==> src/rtl/parity_share_ctrl.sv <==
// Round-robin shared parity engine: folds the granted word CHUNK bits per cycle and
// answers over a valid/ready channel. Define PARITY_ERR_CNT_EN for the error counter.
`timescale 1ns/1ps
module parity_share_ctrl #(
  parameter int NREQ   = 4,
  parameter int DATA_W = 64,
  parameter int CHUNK  = 16
) (
  input  logic                     clock,
  input  logic                     resetN,
  input  logic [NREQ-1:0]          req,
  input  logic [NREQ*DATA_W-1:0]   req_data,
  input  logic [NREQ-1:0]          req_exp,
  output logic [NREQ-1:0]          gnt,
  output logic                     busy,
  output logic                     rsp_valid,
  input  logic                     rsp_ready,
  output logic [$clog2(NREQ)-1:0]  rsp_id,
  output logic                     rsp_parity,
  output logic                     rsp_err,
`ifdef PARITY_ERR_CNT_EN
  output logic [15:0]              err_count,
`endif
  output logic [1:0]               state_dbg
);

  localparam int IDW = $clog2(NREQ);
  localparam int K   = DATA_W / CHUNK;
  localparam int BW  = (K > 1) ? $clog2(K) : 1;

  typedef enum logic [1:0] {S_IDLE = 2'd0, S_GRANT = 2'd1, S_CALC = 2'd2, S_DONE = 2'd3} state_t;

  state_t            state_q, state_d;
  logic [IDW-1:0]    ptr_q, ptr_d;
  logic [IDW-1:0]    sel_q, sel_d;
  logic [DATA_W-1:0] word_q, word_d;
  logic              exp_q, exp_d;
  logic              acc_q, acc_d;
  logic [BW-1:0]     beat_q, beat_d;
  logic [IDW-1:0]    rsp_id_q, rsp_id_d;
  logic              par_q, par_d;
  logic              err_q, err_d;
  logic [IDW-1:0]    pick;
  logic              chunk_par;
  logic              fold;

  // First requester at or above p, wrapping past NREQ-1.
  function automatic logic [IDW-1:0] rr_pick(input logic [NREQ-1:0] r, input logic [IDW-1:0] p);
    logic [IDW-1:0] res;
    logic           found;
    int             idx;
    res   = '0;
    found = 1'b0;
    for (int i = 0; i < NREQ; i++) begin
      idx = int'(p) + i;
      if (idx >= NREQ) idx = idx - NREQ;
      if (!found && r[idx]) begin
        res   = IDW'(idx);
        found = 1'b1;
      end
    end
    return res;
  endfunction

  assign pick      = rr_pick(req, ptr_q);
  assign chunk_par = ^word_q[int'(beat_q)*CHUNK +: CHUNK];
  assign fold      = acc_q ^ chunk_par;

  // Handshake valid/ready: a response transfers on a cycle where rsp_valid && rsp_ready;
  // rsp_id/rsp_parity/rsp_err hold steady while rsp_valid is high and unaccepted.
  always_comb begin
    state_d  = state_q;
    ptr_d    = ptr_q;
    sel_d    = sel_q;
    word_d   = word_q;
    exp_d    = exp_q;
    acc_d    = acc_q;
    beat_d   = beat_q;
    rsp_id_d = rsp_id_q;
    par_d    = par_q;
    err_d    = err_q;
    case (state_q)
      S_IDLE: begin
        if (|req) begin
          sel_d   = pick;
          state_d = S_GRANT;
        end
      end
      S_GRANT: begin
        word_d  = req_data[int'(sel_q)*DATA_W +: DATA_W];
        exp_d   = req_exp[sel_q];
        acc_d   = 1'b0;
        beat_d  = '0;
        ptr_d   = (int'(sel_q) == NREQ - 1) ? '0 : sel_q + 1'b1;
        state_d = S_CALC;
      end
      S_CALC: begin
        acc_d  = fold;
        beat_d = beat_q + 1'b1;
        if (beat_q == BW'(K - 1)) begin
          par_d    = fold;
          err_d    = fold != exp_q;
          rsp_id_d = sel_q;
          state_d  = S_DONE;
        end
      end
      S_DONE: begin
        // Arbitration happens in the handshake cycle so back-to-back requests cost
        // K+2 cycles each; the new gnt still appears only in the following cycle.
        if (rsp_ready) begin
          if (|req) begin
            sel_d   = pick;
            state_d = S_GRANT;
          end else begin
            state_d = S_IDLE;
          end
        end
      end
      default: state_d = S_IDLE;
    endcase
  end

  always_ff @(posedge clock) begin
    if (!resetN) begin
      state_q  <= S_IDLE;
      ptr_q    <= '0;
      sel_q    <= '0;
      word_q   <= '0;
      exp_q    <= 1'b0;
      acc_q    <= 1'b0;
      beat_q   <= '0;
      rsp_id_q <= '0;
      par_q    <= 1'b0;
      err_q    <= 1'b0;
    end else begin
      state_q  <= state_d;
      ptr_q    <= ptr_d;
      sel_q    <= sel_d;
      word_q   <= word_d;
      exp_q    <= exp_d;
      acc_q    <= acc_d;
      beat_q   <= beat_d;
      rsp_id_q <= rsp_id_d;
      par_q    <= par_d;
      err_q    <= err_d;
    end
  end

  always_comb begin
    gnt = '0;
    if (state_q == S_GRANT) gnt[sel_q] = 1'b1;
  end

  assign busy       = state_q != S_IDLE;
  assign rsp_valid  = state_q == S_DONE;
  assign rsp_id     = rsp_id_q;
  assign rsp_parity = par_q;
  assign rsp_err    = err_q;
  assign state_dbg  = state_q;

`ifdef PARITY_ERR_CNT_EN
  logic [15:0] cnt_q, cnt_d;

  always_comb begin
    cnt_d = cnt_q;
    if (state_q == S_DONE && rsp_ready && err_q && cnt_q != 16'hFFFF) cnt_d = cnt_q + 16'd1;
  end

  always_ff @(posedge clock) begin
    if (!resetN) cnt_q <= '0;
    else         cnt_q <= cnt_d;
  end

  assign err_count = cnt_q;
`endif

endmodule
==> config.mk <==
export PLATFORM = ihp-sg13g2
export DESIGN_NAME = parity_share_ctrl
export DESIGN_NICKNAME = d
export VERILOG_FILES = /design/src/rtl/parity_share_ctrl.sv
export SDC_FILE = /design/constraint.sdc
export NUM_CORES = 1
export LEC_CHECK = 0
export ABC_AREA = 1
export BUFFER_PORTS_ARGS = -buffer_cell sg13g2_buf_4
export CAP_MARGIN = 20
export CORE_UTILIZATION = 50
export DETAILED_ROUTE_END_ITERATION = 16
export PLACE_DENSITY = 0.87
export SETUP_SLACK_MARGIN = 0.15
export SKIP_CTS_REPAIR_TIMING = 1
export SLEW_MARGIN = 20
export SYNTH_ARGS = -nofsm -noshare
export SYNTH_HDL_FRONTEND = slang
export SYNTH_SLANG_ARGS = --single-unit
==> constraint.sdc <==
create_clock -name clock -period 2.2 [get_ports clock]
set_clock_uncertainty 0.15 [all_clocks]
set_input_delay 0 -clock clock [delete_from_list [all_inputs] [get_ports clock]]
set_output_delay 0 -clock clock [all_outputs]
set_load 0.01 [all_outputs]
Word-level counts from Yosys, hierarchy flattened:

Cells that the tools add are included.

* output and inout bits: 12
* input port bits: 267
* register bits: 78

* equality and inequality tests: 9
* reduce and logical (&&, ||, !) cells: 16
* muxes and demuxes: 39
* add/subtract/negate cells: 9
* order comparisons: 10
* bitwise operators: 1
* shift-type cells: 2

Operators by type and width (count)
* 256-bit by 9-bit indexed part select with 64-bit output: 1
* 32-bit by 4-bit < comparator with 1-bit output, second input constant: 4
* 32-bit two-way mux: 4
* 64-bit by 7-bit indexed part select with 16-bit output: 1
* 2-bit two-way mux: 10
* 16-bit XOR reduction: 1
* 1-bit two-way mux: 14
* 3-bit by 3-bit subtractor with 4-bit output, second input constant: 3
* 1-bit binary-select mux with 2-bit select: 5
* 3-bit >= comparator, second input constant: 3
* 2-bit one-hot mux with 2 select lines: 2
* 2-bit one-hot mux with 4 select lines: 1
* 2-bit by 2-bit adder with 3-bit output, second input constant: 2
* 2-bit equality test, second input constant: 3
* 2-bit nonzero test: 3
* 2-bit by 1-bit adder with 2-bit output, second input constant: 2
* 2-bit by 1-bit equality test with 1-bit output, second input constant: 2
* 1-bit logical AND: 4
* 4-bit two-way mux: 1
* 2-bit != test, second input constant: 2
* 2-bit AND reduction: 2
* 4-bit OR reduction: 1
* 2-bit by 3-bit subtractor with 4-bit output, second input constant: 1
* 2-bit by 1-bit adder with 3-bit output, second input constant: 1
* other kinds (11): 13

Logic depth before layout (Yosys ltp):

Gate-level depths: netlist (run 1).

* depth in word-level cells: 18
* gate-level depth with buffers: 20
* mapped depth without buffers: 19

Worst setup path before layout (run 1):

No wires, ideal clock.

* kind: reg-to-reg
* start point: reg beat_q[0]
* end point: reg err_q, in the netlist rsp_err
* path slack: 645 ps
* data required time: 1932 ps
* arrival time: 1287 ps
* cell stages (with the launch flop): 16
* path through: dfrbpq_1 buf_16 buf_16 buf_16 nor2_1 nor3_1 nor2_2 xor2_1 nand2_1 nand2_1 nand2b_2 nand3_1 nand2_2 nand2b_2 nor2b_1 nor2b_2

* cells in the longest elaborated chain, start to end: 4
* elaborated cells between the ends (all ways): 6

RTL lines
* from (decl): line 39 `logic [BW-1:0] beat_q, beat_d;`
* from (signal assigned): line 142 `beat_q <= beat_d;`
* 64-bit by 7-bit indexed part select with 16-bit output: line 66 `assign chunk_par = ^word_q[int'(beat_q)*CHUNK +: CHUNK];`
* 16-bit XOR reduction: line 66
* 1-bit bitwise XOR: line 67 `assign fold = acc_q ^ chunk_par;`
* 1-bit != test: line 102 `err_d = fold != exp_q;`
* to (signal assigned): line 145 `err_q <= err_d;`
* to (decl): line 42 `logic err_q, err_d;`

Parallel ways exist; a longest one is shown, timed or not.
A chain may end at the register's enable or synchronous reset.

Worst setup path in the final report (run 1):

* start point: reg beat_q[1]
* end point: reg acc_q

* cells in the longest elaborated chain, start to end: 4

RTL lines
* 64-bit by 7-bit indexed part select with 16-bit output: line 66
* 16-bit XOR reduction: line 66
* 1-bit bitwise XOR: line 67
* 1-bit one-hot mux with 2 select lines: line 82 `case (state_q)`
* to (signal assigned): line 130 `acc_q <= 1'b0;`
* to (signal assigned): line 141 `acc_q <= acc_d;`
* to (decl): line 38 `logic acc_q, acc_d;`

Every way passes these cells.

==> results of run 1 <==
==> layout by cell type, fill, tap and decap left out, drive strengths merged <==
cell           n
a21o          13
a21oi        108
a221oi        55
a22oi         43
and2          19
buf          391
dfrbpq        78
dlygate4sd3  225
inv           32
mux2           1
nand2         78
nand2b        18
nand3         15
nand3b         1
nor2          56
nor2b         65
nor3           9
nor4           2
o21ai         77
tiehi         78
xnor2         10
xor2           4
==> tightest hold or removal path, stage by stage <==
cell      delay, ns
buf_4          0.06
nor2b_1        0.08
a21o_1         0.10
a221oi_1       0.10
a21oi_1        0.08
==> registers in the layout, summed over array words and instances (netlist names) <==
signal	flops
rsp_parity	1
rsp_id	2
rsp_err	1
exp_q	1
state_dbg	2
acc_q	1
sel_q	2
word_q	64
beat_q	2
ptr_q	2
==> layout make-up <==
| class | count | area (sq um) | area share |
|---|---|---|---|
| Clock buffer | 17 | 749 | 0.0387 |
| Multi-Input combinational cell | 574 | 5600 | 0.289 |
| Timing Repair Buffer | 599 | 8420 | 0.435 |
| Sequential cell | 78 | 3820 | 0.197 |
| Tie cell | 78 | 566 | 0.0292 |
| Inverter | 30 | 194 | 0.0100 |
| Clock inverter | 2 | 10.9 | 0.000562 |
==> through the flow <==
stage / cells / util / setup slack (ns)
2_1_floorplan: 820 / - / 0.645
3_3_place_gp: 1134 / 0.746 / 0.408
4_1_cts: 1153 / 0.784 / 0.318
3_5_place_dp: 1134 / 0.746 / 0.330
5_1_grt: 1378 / 0.968 / -0.226
6_report: 1378 / 0.968 / -0.134
==> logic make-up (layout without fill, tap and decap cells) <==
| family | count (synthesis) | after routing | share of synthesized area |
|---|---|---|---|
| AND/OR/NAND/NOR | 263 | 263 | 0.221 |
| XOR/XNOR | 14 | 14 | 0.0198 |
| flip-flops | 78 | 78 | 0.372 |
| other | 1 | 78 | 0.000707 |
| AO/OA/AOI/OAI | 296 | 296 | 0.303 |
| buffers and inverters | 90 | 648 | 0.0825 |
| multiplexers | 1 | 1 | 0.00177 |
==> power groups by stage <==
| stage | clock (mW) | combinational, mW | sequential [mW] |
|---|---|---|---|
| 6_report | 1.63 | 3.14 | 2.48 |
| 5_1_grt | 1.67 | 3.26 | 2.49 |
| 4_1_cts | 1.57 | 2.13 | 2.43 |
| 3_5_place_dp | 0 | 2.11 | 2.45 |
| 3_3_place_gp | 0 | 2.06 | 2.45 |
| 2_1_floorplan | 0 | 1.42 | 2.38 |
==> final timing paths <==
| kind | slack, ns | startpoint | endpoint |
|---|---|---|---|
| hold / removal | -0.002 | req_data[247] | word_q[55] |
| hold reg to reg | 0.21 | word_q[55] | word_q[55] |
| setup / recovery | -0.13 | beat_q[1] | acc_q |
| setup reg to reg | -0.13 | beat_q[1] | acc_q |
==> per-layer routing <==
metal | up-vias | part of all wire
Metal2 | 4778 | 0.42
Metal3 | 1275 | 0.39
Metal5 | - | 0.0084
Metal1 | 3901 | -
Metal4 | 70 | 0.17
==> reports/metrics.yaml, run 1 <==
global_routing:
  grtUsageTotal: 0.136
  antenna_found_initial: 0
  grt_max_degree: 17
  use_metal2: 0.345
  grt-busiest-layer: "Metal2"
  overflow: 0
  grt_use_metal3: 0.211
  grt_pass1_vias: 6763
  grtUsagemetal4: 0.00128
  grt_pass1_wl_um: 48100
job:
  maxCapViolations: 0
sta:
  fmaxAchievable_mhz: 428
  fin_tns_setup_ns: -0.336
  finalSetupViolations: 3
  slew_viol_final: 0
  finalCritPeriodShare: 1.06
  timing.hold.ws_ns: -0.00184
  drv_fanout: 1
  hold_viol_final: 1
  min_period_ns: 2.33
  tightest_slew_ns: 0.513
  maxSlewHeadroom: 0.796
  fin_ws_ns: -0.134
routing:
  wl_metal4_um: 9580
  wl_per_cell_um: 39.9
  route.detailed.drc: 0
  metal2Wirelength_um: 23200
  ant_nets: 0
  vias: 10000
  firstDrtPassIters: 5
  totalWireLength_um: 55000
  viasPerCell: 7.27
  drtIter0Drc: 1385
  wl_metal3_um: 21700
pwr:
  p_seq_frac: 0.342
  pwr_density_cell_nw_per_um2: 374
  p_leak_nw: 344
  switching_share: 0.330
  power_switching_mw: 2.39
  clkPwrFrac: 0.225
  power_mw: 7.25
  pwr-share-comb: 0.433
  internal_power_mw: 4.85
  ir_drop_mv: 8.37
critical_path:
  crit_buf_inv: 2
  r2r_cells: 16
  cp.required_ns: 2.22
  crit_slowest_cell: "dfrbpq_1"
  crit_path_cell_trace: "buf_1 -> buf_1 -> nand3_1 -> nand2_1 -> nor2_1 -> nand2_1 -> nand2_1 -> nand2_1 -> nand2_2 -> nand2_2 -> nand2_1 -> nand2b_2 -> nand3_1 -> nand2_2 -> nand2_1 -> a21oi_1"
  cp.arrival_ns: 2.35
  cp-start-kind: "flip-flop"
  cp_max_fo: 8
  path_class: "flip-flop to flip-flop"
  crit_path_max_incr_delay_ns: 0.35
  cpMostUsedCell: "nand2_1"
  path_depth: 16
  critical-path-top-delay-family: "simple AND/OR/NAND/NOR gates"
  endpoint_kind: "flip-flop"
floorplan:
  die_x_um: 178
  io_pins: 279
  dieArea_sq_um: 31800
  tap_cells: 0
  core_area_sq_um: 20000
  rows: 37
  die_h_um: 178
  start_util: 0.514
clocking:
  cts_max_path_buffers: 2
  clk_pin_slew_ns: 0.03
  cts_tree: "done"
  clk_latency_ns: 0.30
  htree_levels: 4
  clockRootBuffer: "buf_8"
  numCtsBuffers: 17
  clock-sinks: 78
synthesis:
  synth_warnings: 1
  synth_top_area_cell: "dfrbpq_1"
  synthTopCellsByCount: "108 x a21oi_1, 78 x dfrbpq_1, 77 x o21ai_1, 63 x nand2_1, 60 x nor2b_1"
  synth_area_leaders: "dfrbpq_1 37%, a21oi_1 9.5%, a221oi_1 7.8%, o21ai_1 6.8%, nor2b_1 5.3%"
  synth_top_area_share: 0.372
  synth_most_common_cell: "a21oi_1"
  ys.flop_type: "dfrbpq_1"
  synth_area_sq_um: 10300
  synth.distinct_cells: 31
  synth_seq_area_share: 0.372
  ys_seq_elements: 78
  avgSynthCellArea_sq_um: 13.8
  netlist_instances: 743
min_path:
  holdCritPathClass: "input pin to flip-flop"
  min_path_cells: 5
finish:
  fillers: 205
  antenna_cells: 0
  nets: 1645
  drive_above_1_share: 0.243
  syn_to_final_growth_pct: 88.5
  design_area_sq_um: 19400
status:
  status: "complete, but fails checks"
  violations: "negative hold slack, max-fanout violations, negative setup slack"
place:
  dp_hpwl_um: 27300
  placedInstanceArea_sq_um: 14900
  io_buffer_count: 278
  gp_congestion: 0.619
Note: power is estimated with default switching activity, not from simulation.
==> inputs of run 2 (changes only) <==
--- a/config.mk
+++ b/config.mk
@@ -11,6 +11,7 @@
 export CORE_UTILIZATION = 50
 export DETAILED_ROUTE_END_ITERATION = 16
 export PLACE_DENSITY = 0.87
+export REMOVE_ABC_BUFFERS = 1
 export SETUP_SLACK_MARGIN = 0.15
 export SKIP_CTS_REPAIR_TIMING = 1
 export SLEW_MARGIN = 20
==> constraint.sdc (replaced) <==
create_clock -name clock -period 2.2 [get_ports clock]
set_clock_uncertainty 0.15 [all_clocks]
set_input_delay 0.55 -clock clock [delete_from_list [all_inputs] [get_ports clock]]
set_output_delay 0.55 -clock clock [all_outputs]
set_load 0.01 [all_outputs]
==> run 2 against run 1 <==
Effect of this change: the flow finishes with violations (max-fanout violations); clock-buffer cell count stayed put; clock power shrank 5%; highest routed layer is now Metal4; hold slack better by 0.18 ns; critical endpoint is now rsp_err; global-route usage decreased by 0.46 points; cell area fell by 19%; die area stayed put; critical path depth stayed put; non-clock buffer count is 225 lower; sequential power decreased by 2%; setup slack gained 0.42 ns; power down 16%.
==> reports/metrics.yaml, run 2 (synthesized netlist as in run 1, its figures left out) <==
status:
  status: "complete, but fails checks"
  violations: "max-fanout violations"
min_path:
  hold_start: "word_q[22]"
  holdCritPathClass: "flip-flop to flip-flop"
  hold_end: "word_q[22]"
  min_path_cells: 2
sta:
  drv_fanout: 1
  fmaxAchievable_mhz: 523
  timing.hold.ws_ns: 0.175
  grt_setup_unrepaired: "yes"
  slew_viol_final: 0
  finalCritPeriodShare: 0.870
  finalSetupViolations: 0
  hold_viol_final: 0
  tightest_slew_ns: 0.354
  min_period_ns: 1.91
  fin_tns_setup_ns: 0
  fin_ws_ns: 0.287
  maxSlewHeadroom: 0.859
routing:
  wl_metal3_um: 14000
  vias: 6634
  viasPerCell: 5.75
  drtIter0Drc: 398
  ant_nets: 0
  wl_per_cell_um: 27.2
  route.detailed.drc: 0
  totalWireLength_um: 31300
  metal2Wirelength_um: 16000
  firstDrtPassIters: 5
  wl_metal4_um: 1320
pwr:
  p_leak_nw: 398
  power_mw: 6.11
  pwr_density_cell_nw_per_um2: 389
  ir_drop_mv: 14.5
clocking:
  clockRootBuffer: "buf_8"
  clk_latency_ns: 0.29
  clk_pin_slew_ns: 0.03
  cts_max_path_buffers: 2
  clock-sinks: 78
  cts_tree: "done"
  htree_levels: 4
  numCtsBuffers: 17
job:
  maxCapViolations: 0
place:
  pre_cts_slack_ns: 0.246
  dp_hpwl_um: 26000
  io_buffer_count: 278
  placedInstanceArea_sq_um: 14900
  dp.cells: 1134
  gp_congestion: 0.621
finish:
  largest_register_ffs: 64
  antenna_cells: 0
  drive_above_1_share: 0.297
  layoutNonFillerInstCount: 1153
  top_register: "word_q"
  nets: 1420
  fin_util: 0.785
  mostFrequentLayoutCells: "278 x buf_4, 108 x a21oi_1, 84 x buf_1"
  syn_to_final_growth_pct: 52.8
  design_area_sq_um: 15700
  final_common_cell: "buf_4"
critical_path:
  cp-start-kind: "flip-flop"
  r2r-end: "rsp_err"
  path_class: "flip-flop to flip-flop"
  endpoint_kind: "flip-flop"
  cp.arrival_ns: 1.94
  cp_max_fo: 8
  cp.required_ns: 2.23
  reg2reg_from: "beat_q[0]"
  r2r_setup_slack_ns: 0.29
  crit_path_max_incr_delay_ns: 0.26
  crit_path_cell_trace: "inv_4 -> buf_1 -> nand2_2 -> nor2b_1 -> nor2_2 -> nand2_2 -> xnor2_1 -> xnor2_1 -> nand2_2 -> nand2_1 -> nand2b_2 -> nand3_1 -> nand2_2 -> nand2b_2 -> nor2b_1 -> nor2b_2"
  r2r_cells: 16
  cpMostUsedCell: "nand2_2"
  crit_slowest_cell: "dfrbpq_1"
floorplan:
  core_area_sq_um: 20000
  tap_cells: 0
  start_util: 0.514
  die_x_um: 178
  dieArea_sq_um: 31800
  rows: 37
  die_h_um: 178
  io_pins: 279
global_routing:
  grt_pass1_wl_um: 47200
  grt_pass1_vias: 6716
  grtUsageTotal: 0.131
  overflow: 0
  grt_max_degree: 17
  antenna_found_initial: 0
[run 2: cell count changes in the layout (fill, tap and decap cells not counted), sizes merged]
| cell | delta |
|---|---|
| dlygate4sd3 | -225 |
[run 2: layout make-up]
class	instances	area (sq um)
multi-input cells	574	5600
repair buffers	374	4750
fillers	914	4310
flip-flops and latches	78	3820
clock buffers	17	749
tie cells	78	566
inverters	30	194
clock inverters	2	10.9
[run 2: how the worst max path moves through the flow]
stage	start	endpoint	slack (ns)	cells past startpoint
final	beat_q[0]	rsp_err	0.29	16
after global routing	beat_q[0]	rsp_err	0.13	15
after CTS	state_dbg[0]	gnt[2]	0.25	6
after detailed placement	beat_q[0]	rsp_err	0.25	17
after global placement	beat_q[0]	rsp_err	0.35	17
after floorplan	state_dbg[0]	gnt[0]	-2.14	4
[run 2: worst max-delay path, delay by kind of cell, from the launching register on]
| family | cells | cell delay (ns) |
|---|---|---|
| DFF | 1 | 0.26 |
| and+or+nand+nor | 12 | 0.91 |
| buffers and inverters | 2 | 0.23 |
| xor gates and xnor gates | 2 | 0.24 |
[run 2: report_power, final]
group | internal (mW) | switching [mW]
combinational | 0.990 | 1.15
clock | 1.09 | 0.460
sequential | 2.29 | 0.135
[run 2: layer usage]
metal | vias to the layer above | part of all wire | GRT usage
Metal2 | 2948 | 0.51 | 0.326
Metal3 | 229 | 0.45 | 0.210
Metal4 | 0 | 0.042 | 0.000710
Metal1 | 3457 | - | -
Metal5 | - | 0 | 0
==> inputs of run 3 (changes only) <==
--- a/config.mk
+++ b/config.mk
@@ -8,9 +8,11 @@
 export ABC_AREA = 1
 export BUFFER_PORTS_ARGS = -buffer_cell sg13g2_buf_4
 export CAP_MARGIN = 20
-export CORE_UTILIZATION = 50
+export CELL_PAD_IN_SITES_DETAIL_PLACEMENT = 1
+export CELL_PAD_IN_SITES_GLOBAL_PLACEMENT = 1
+export CORE_UTILIZATION = 37
 export DETAILED_ROUTE_END_ITERATION = 16
-export PLACE_DENSITY = 0.87
+export PLACE_DENSITY = 0.88
 export REMOVE_ABC_BUFFERS = 1
 export SETUP_SLACK_MARGIN = 0.15
 export SKIP_CTS_REPAIR_TIMING = 1
==> run 3 against run 2 <==
Effect of this change: the flow still finishes with violations (max-fanout violations); critical path type unchanged; power grew 1.1%; setup slack gained 0.026 ns; cell area is essentially flat; final cell count is essentially flat; critical endpoint unchanged; routed wire length grew 10%; die area grew 28%; global-route usage shrank 1.8 points; via count shrank 1.2%; maximum frequency grew 1.4%; register-to-register slack gained 0.03 ns; critical path depth grew 1.
==> reports/metrics.yaml, run 3 (synthesized netlist as in run 1, its figures left out) <==
routing:
  ant_nets: 0
  wl_metal3_um: 15700
  wl_per_cell_um: 30.0
  wl_metal4_um: 470
  vias: 6556
  route.detailed.drc: 0
  drtIter0Drc: 351
  firstDrtPassIters: 4
  viasPerCell: 5.69
  totalWireLength_um: 34600
  metal2Wirelength_um: 18400
pwr:
  p_seq_frac: 0.393
  p_leak_nw: 706
  switching_share: 0.292
  internal_power_mw: 4.38
  ir_drop_mv: 70.9
  power_switching_mw: 1.80
  pwr_density_cell_nw_per_um2: 394
  clkPwrFrac: 0.254
  pwr-share-comb: 0.353
  power_mw: 6.18
min_path:
  holdCritPathClass: "flip-flop to flip-flop"
critical_path:
  crit_path_max_incr_delay_ns: 0.24
  cp_max_fo: 8
  r2r-end: "rsp_err"
  crit_path_cell_trace: "buf_2 -> buf_1 -> nand3_1 -> nand2_1 -> nor2_1 -> nand2_1 -> nand2_1 -> xnor2_1 -> nand2_2 -> nand2_1 -> nand2b_2 -> nand2_1 -> nand2b_2 -> nand2_2 -> nand2b_2 -> nor2b_1 -> nor2b_2"
  crit_slowest_cell: "dfrbpq_2"
  cp.arrival_ns: 1.92
  crit_start: "beat_q[1]"
  reg2reg_from: "beat_q[1]"
  cpMostUsedCell: "nand2_1"
  cp.required_ns: 2.23
  crit_buf_inv: 2
  path_class: "flip-flop to flip-flop"
  path_depth: 17
  cp-endpoint: "rsp_err"
  r2r_setup_slack_ns: 0.31
  r2r_cells: 17
  cp-start-kind: "flip-flop"
  critical-path-top-delay-family: "simple AND/OR/NAND/NOR gates"
  endpoint_kind: "flip-flop"
status:
  violations: "max-fanout violations"
  status: "complete, but fails checks"
clocking:
  clock-sinks: 78
  clockRootBuffer: "buf_8"
  htree_levels: 4
  cts_tree: "done"
  numCtsBuffers: 17
  cts_max_path_buffers: 2
  clk_latency_ns: 0.31
  clk_pin_slew_ns: 0.03
floorplan:
  die_h_um: 202
  io_pins: 279
  start_util: 0.381
  die_x_um: 202
  dieArea_sq_um: 40700
  core_area_sq_um: 27000
  tap_cells: 0
  rows: 43
finish:
  mostFrequentLayoutCells: "278 x buf_4, 108 x a21oi_1, 79 x buf_1"
  top_register: "word_q"
  nets: 1419
  fin_util: 0.582
  antenna_cells: 0
  design_area_sq_um: 15700
  syn_to_final_growth_pct: 52.8
  final_common_cell: "buf_4"
  layoutNonFillerInstCount: 1152
  layout.area.seq_sq_um: 3820
  fillers: 1932
  drive_above_1_share: 0.302
  largest_register_ffs: 64
  multiInputGateArea_sq_um: 5600
sta:
  fin_tns_setup_ns: 0
  fin_ws_ns: 0.313
  min_period_ns: 1.89
  finalCritPeriodShare: 0.858
  timing.hold.ws_ns: 0.169
  hold_viol_final: 0
  tightest_slew_ns: 0.387
  fmaxAchievable_mhz: 530
  drv_fanout: 1
  slew_viol_final: 0
  grt_setup_unrepaired: "no"
  finalSetupViolations: 0
  maxSlewHeadroom: 0.846
job:
  maxCapViolations: 0
global_routing:
  overflow: 0
  grt_max_degree: 17
  grt_pass1_wl_um: 52600
  grt_pass1_vias: 7237
  antenna_found_initial: 0
  grtUsageTotal: 0.113
place:
  gp_congestion: 0.598
  pre_cts_slack_ns: 0.241
  placedInstanceArea_sq_um: 14900
  dp_hpwl_um: 29200
  io_buffer_count: 278
  dp.cells: 1133
==> run 3: cell count changes in the layout (fill, tap and decap cells not counted) <==
cell	change
buf_1	-5
buf_2	+4
dfrbpq_1	-1
dfrbpq_2	+1
inv_1	-1
inv_2	+1
==> run 3: worst min path at each step <==
stage               startpoint          to  slack, ns  depth (start not counted)
floorplan           word_q[24]  word_q[24]       0.14                          2
global placement    word_q[22]  word_q[22]       0.15                          2
detailed placement  word_q[22]  word_q[22]       0.17                          2
CTS                 word_q[22]  word_q[22]       0.17                          2
global route        word_q[24]  word_q[24]       0.19                          2
finish              word_q[24]  word_q[24]       0.17                          2
==> run 3: worst reg2reg max path: cells and delay by family (launching register included) <==
kind                   cells  stage delay, ns
flip-flops                 1            0.24
AND/OR/NAND/NOR           14            0.91
XOR/XNOR                   1            0.13
buffers and inverters      2            0.34
==> run 3: per-layer routing <==
layer,part of all wire,global-route usage,up-vias
Metal5,0,0,-
Metal4,0.014,0.000977,0
Metal3,0.45,0.180,65
Metal2,0.53,0.283,3029
Metal1,-,-,3462
==> run 3: layout make-up <==
type	count	share of cell area
clock buffer	17	0.0477
tie	78	0.0361
timing repair buffer	373	0.303
clock inverter	2	0.000693
multi-input combinational	574	0.357
inverter	30	0.0125
sequential	78	0.244
==> run 3: power by group through the flow <==
stage | Sequential, mW | Clock, mW | Combinational [mW]
2_1_floorplan | 2.39 | 0 | 1.35
3_3_place_gp | 2.44 | 0 | 2.12
3_5_place_dp | 2.44 | 0 | 2.16
4_1_cts | 2.43 | 1.58 | 2.18
5_1_grt | 2.45 | 1.64 | 2.42
6_report | 2.43 | 1.57 | 2.18
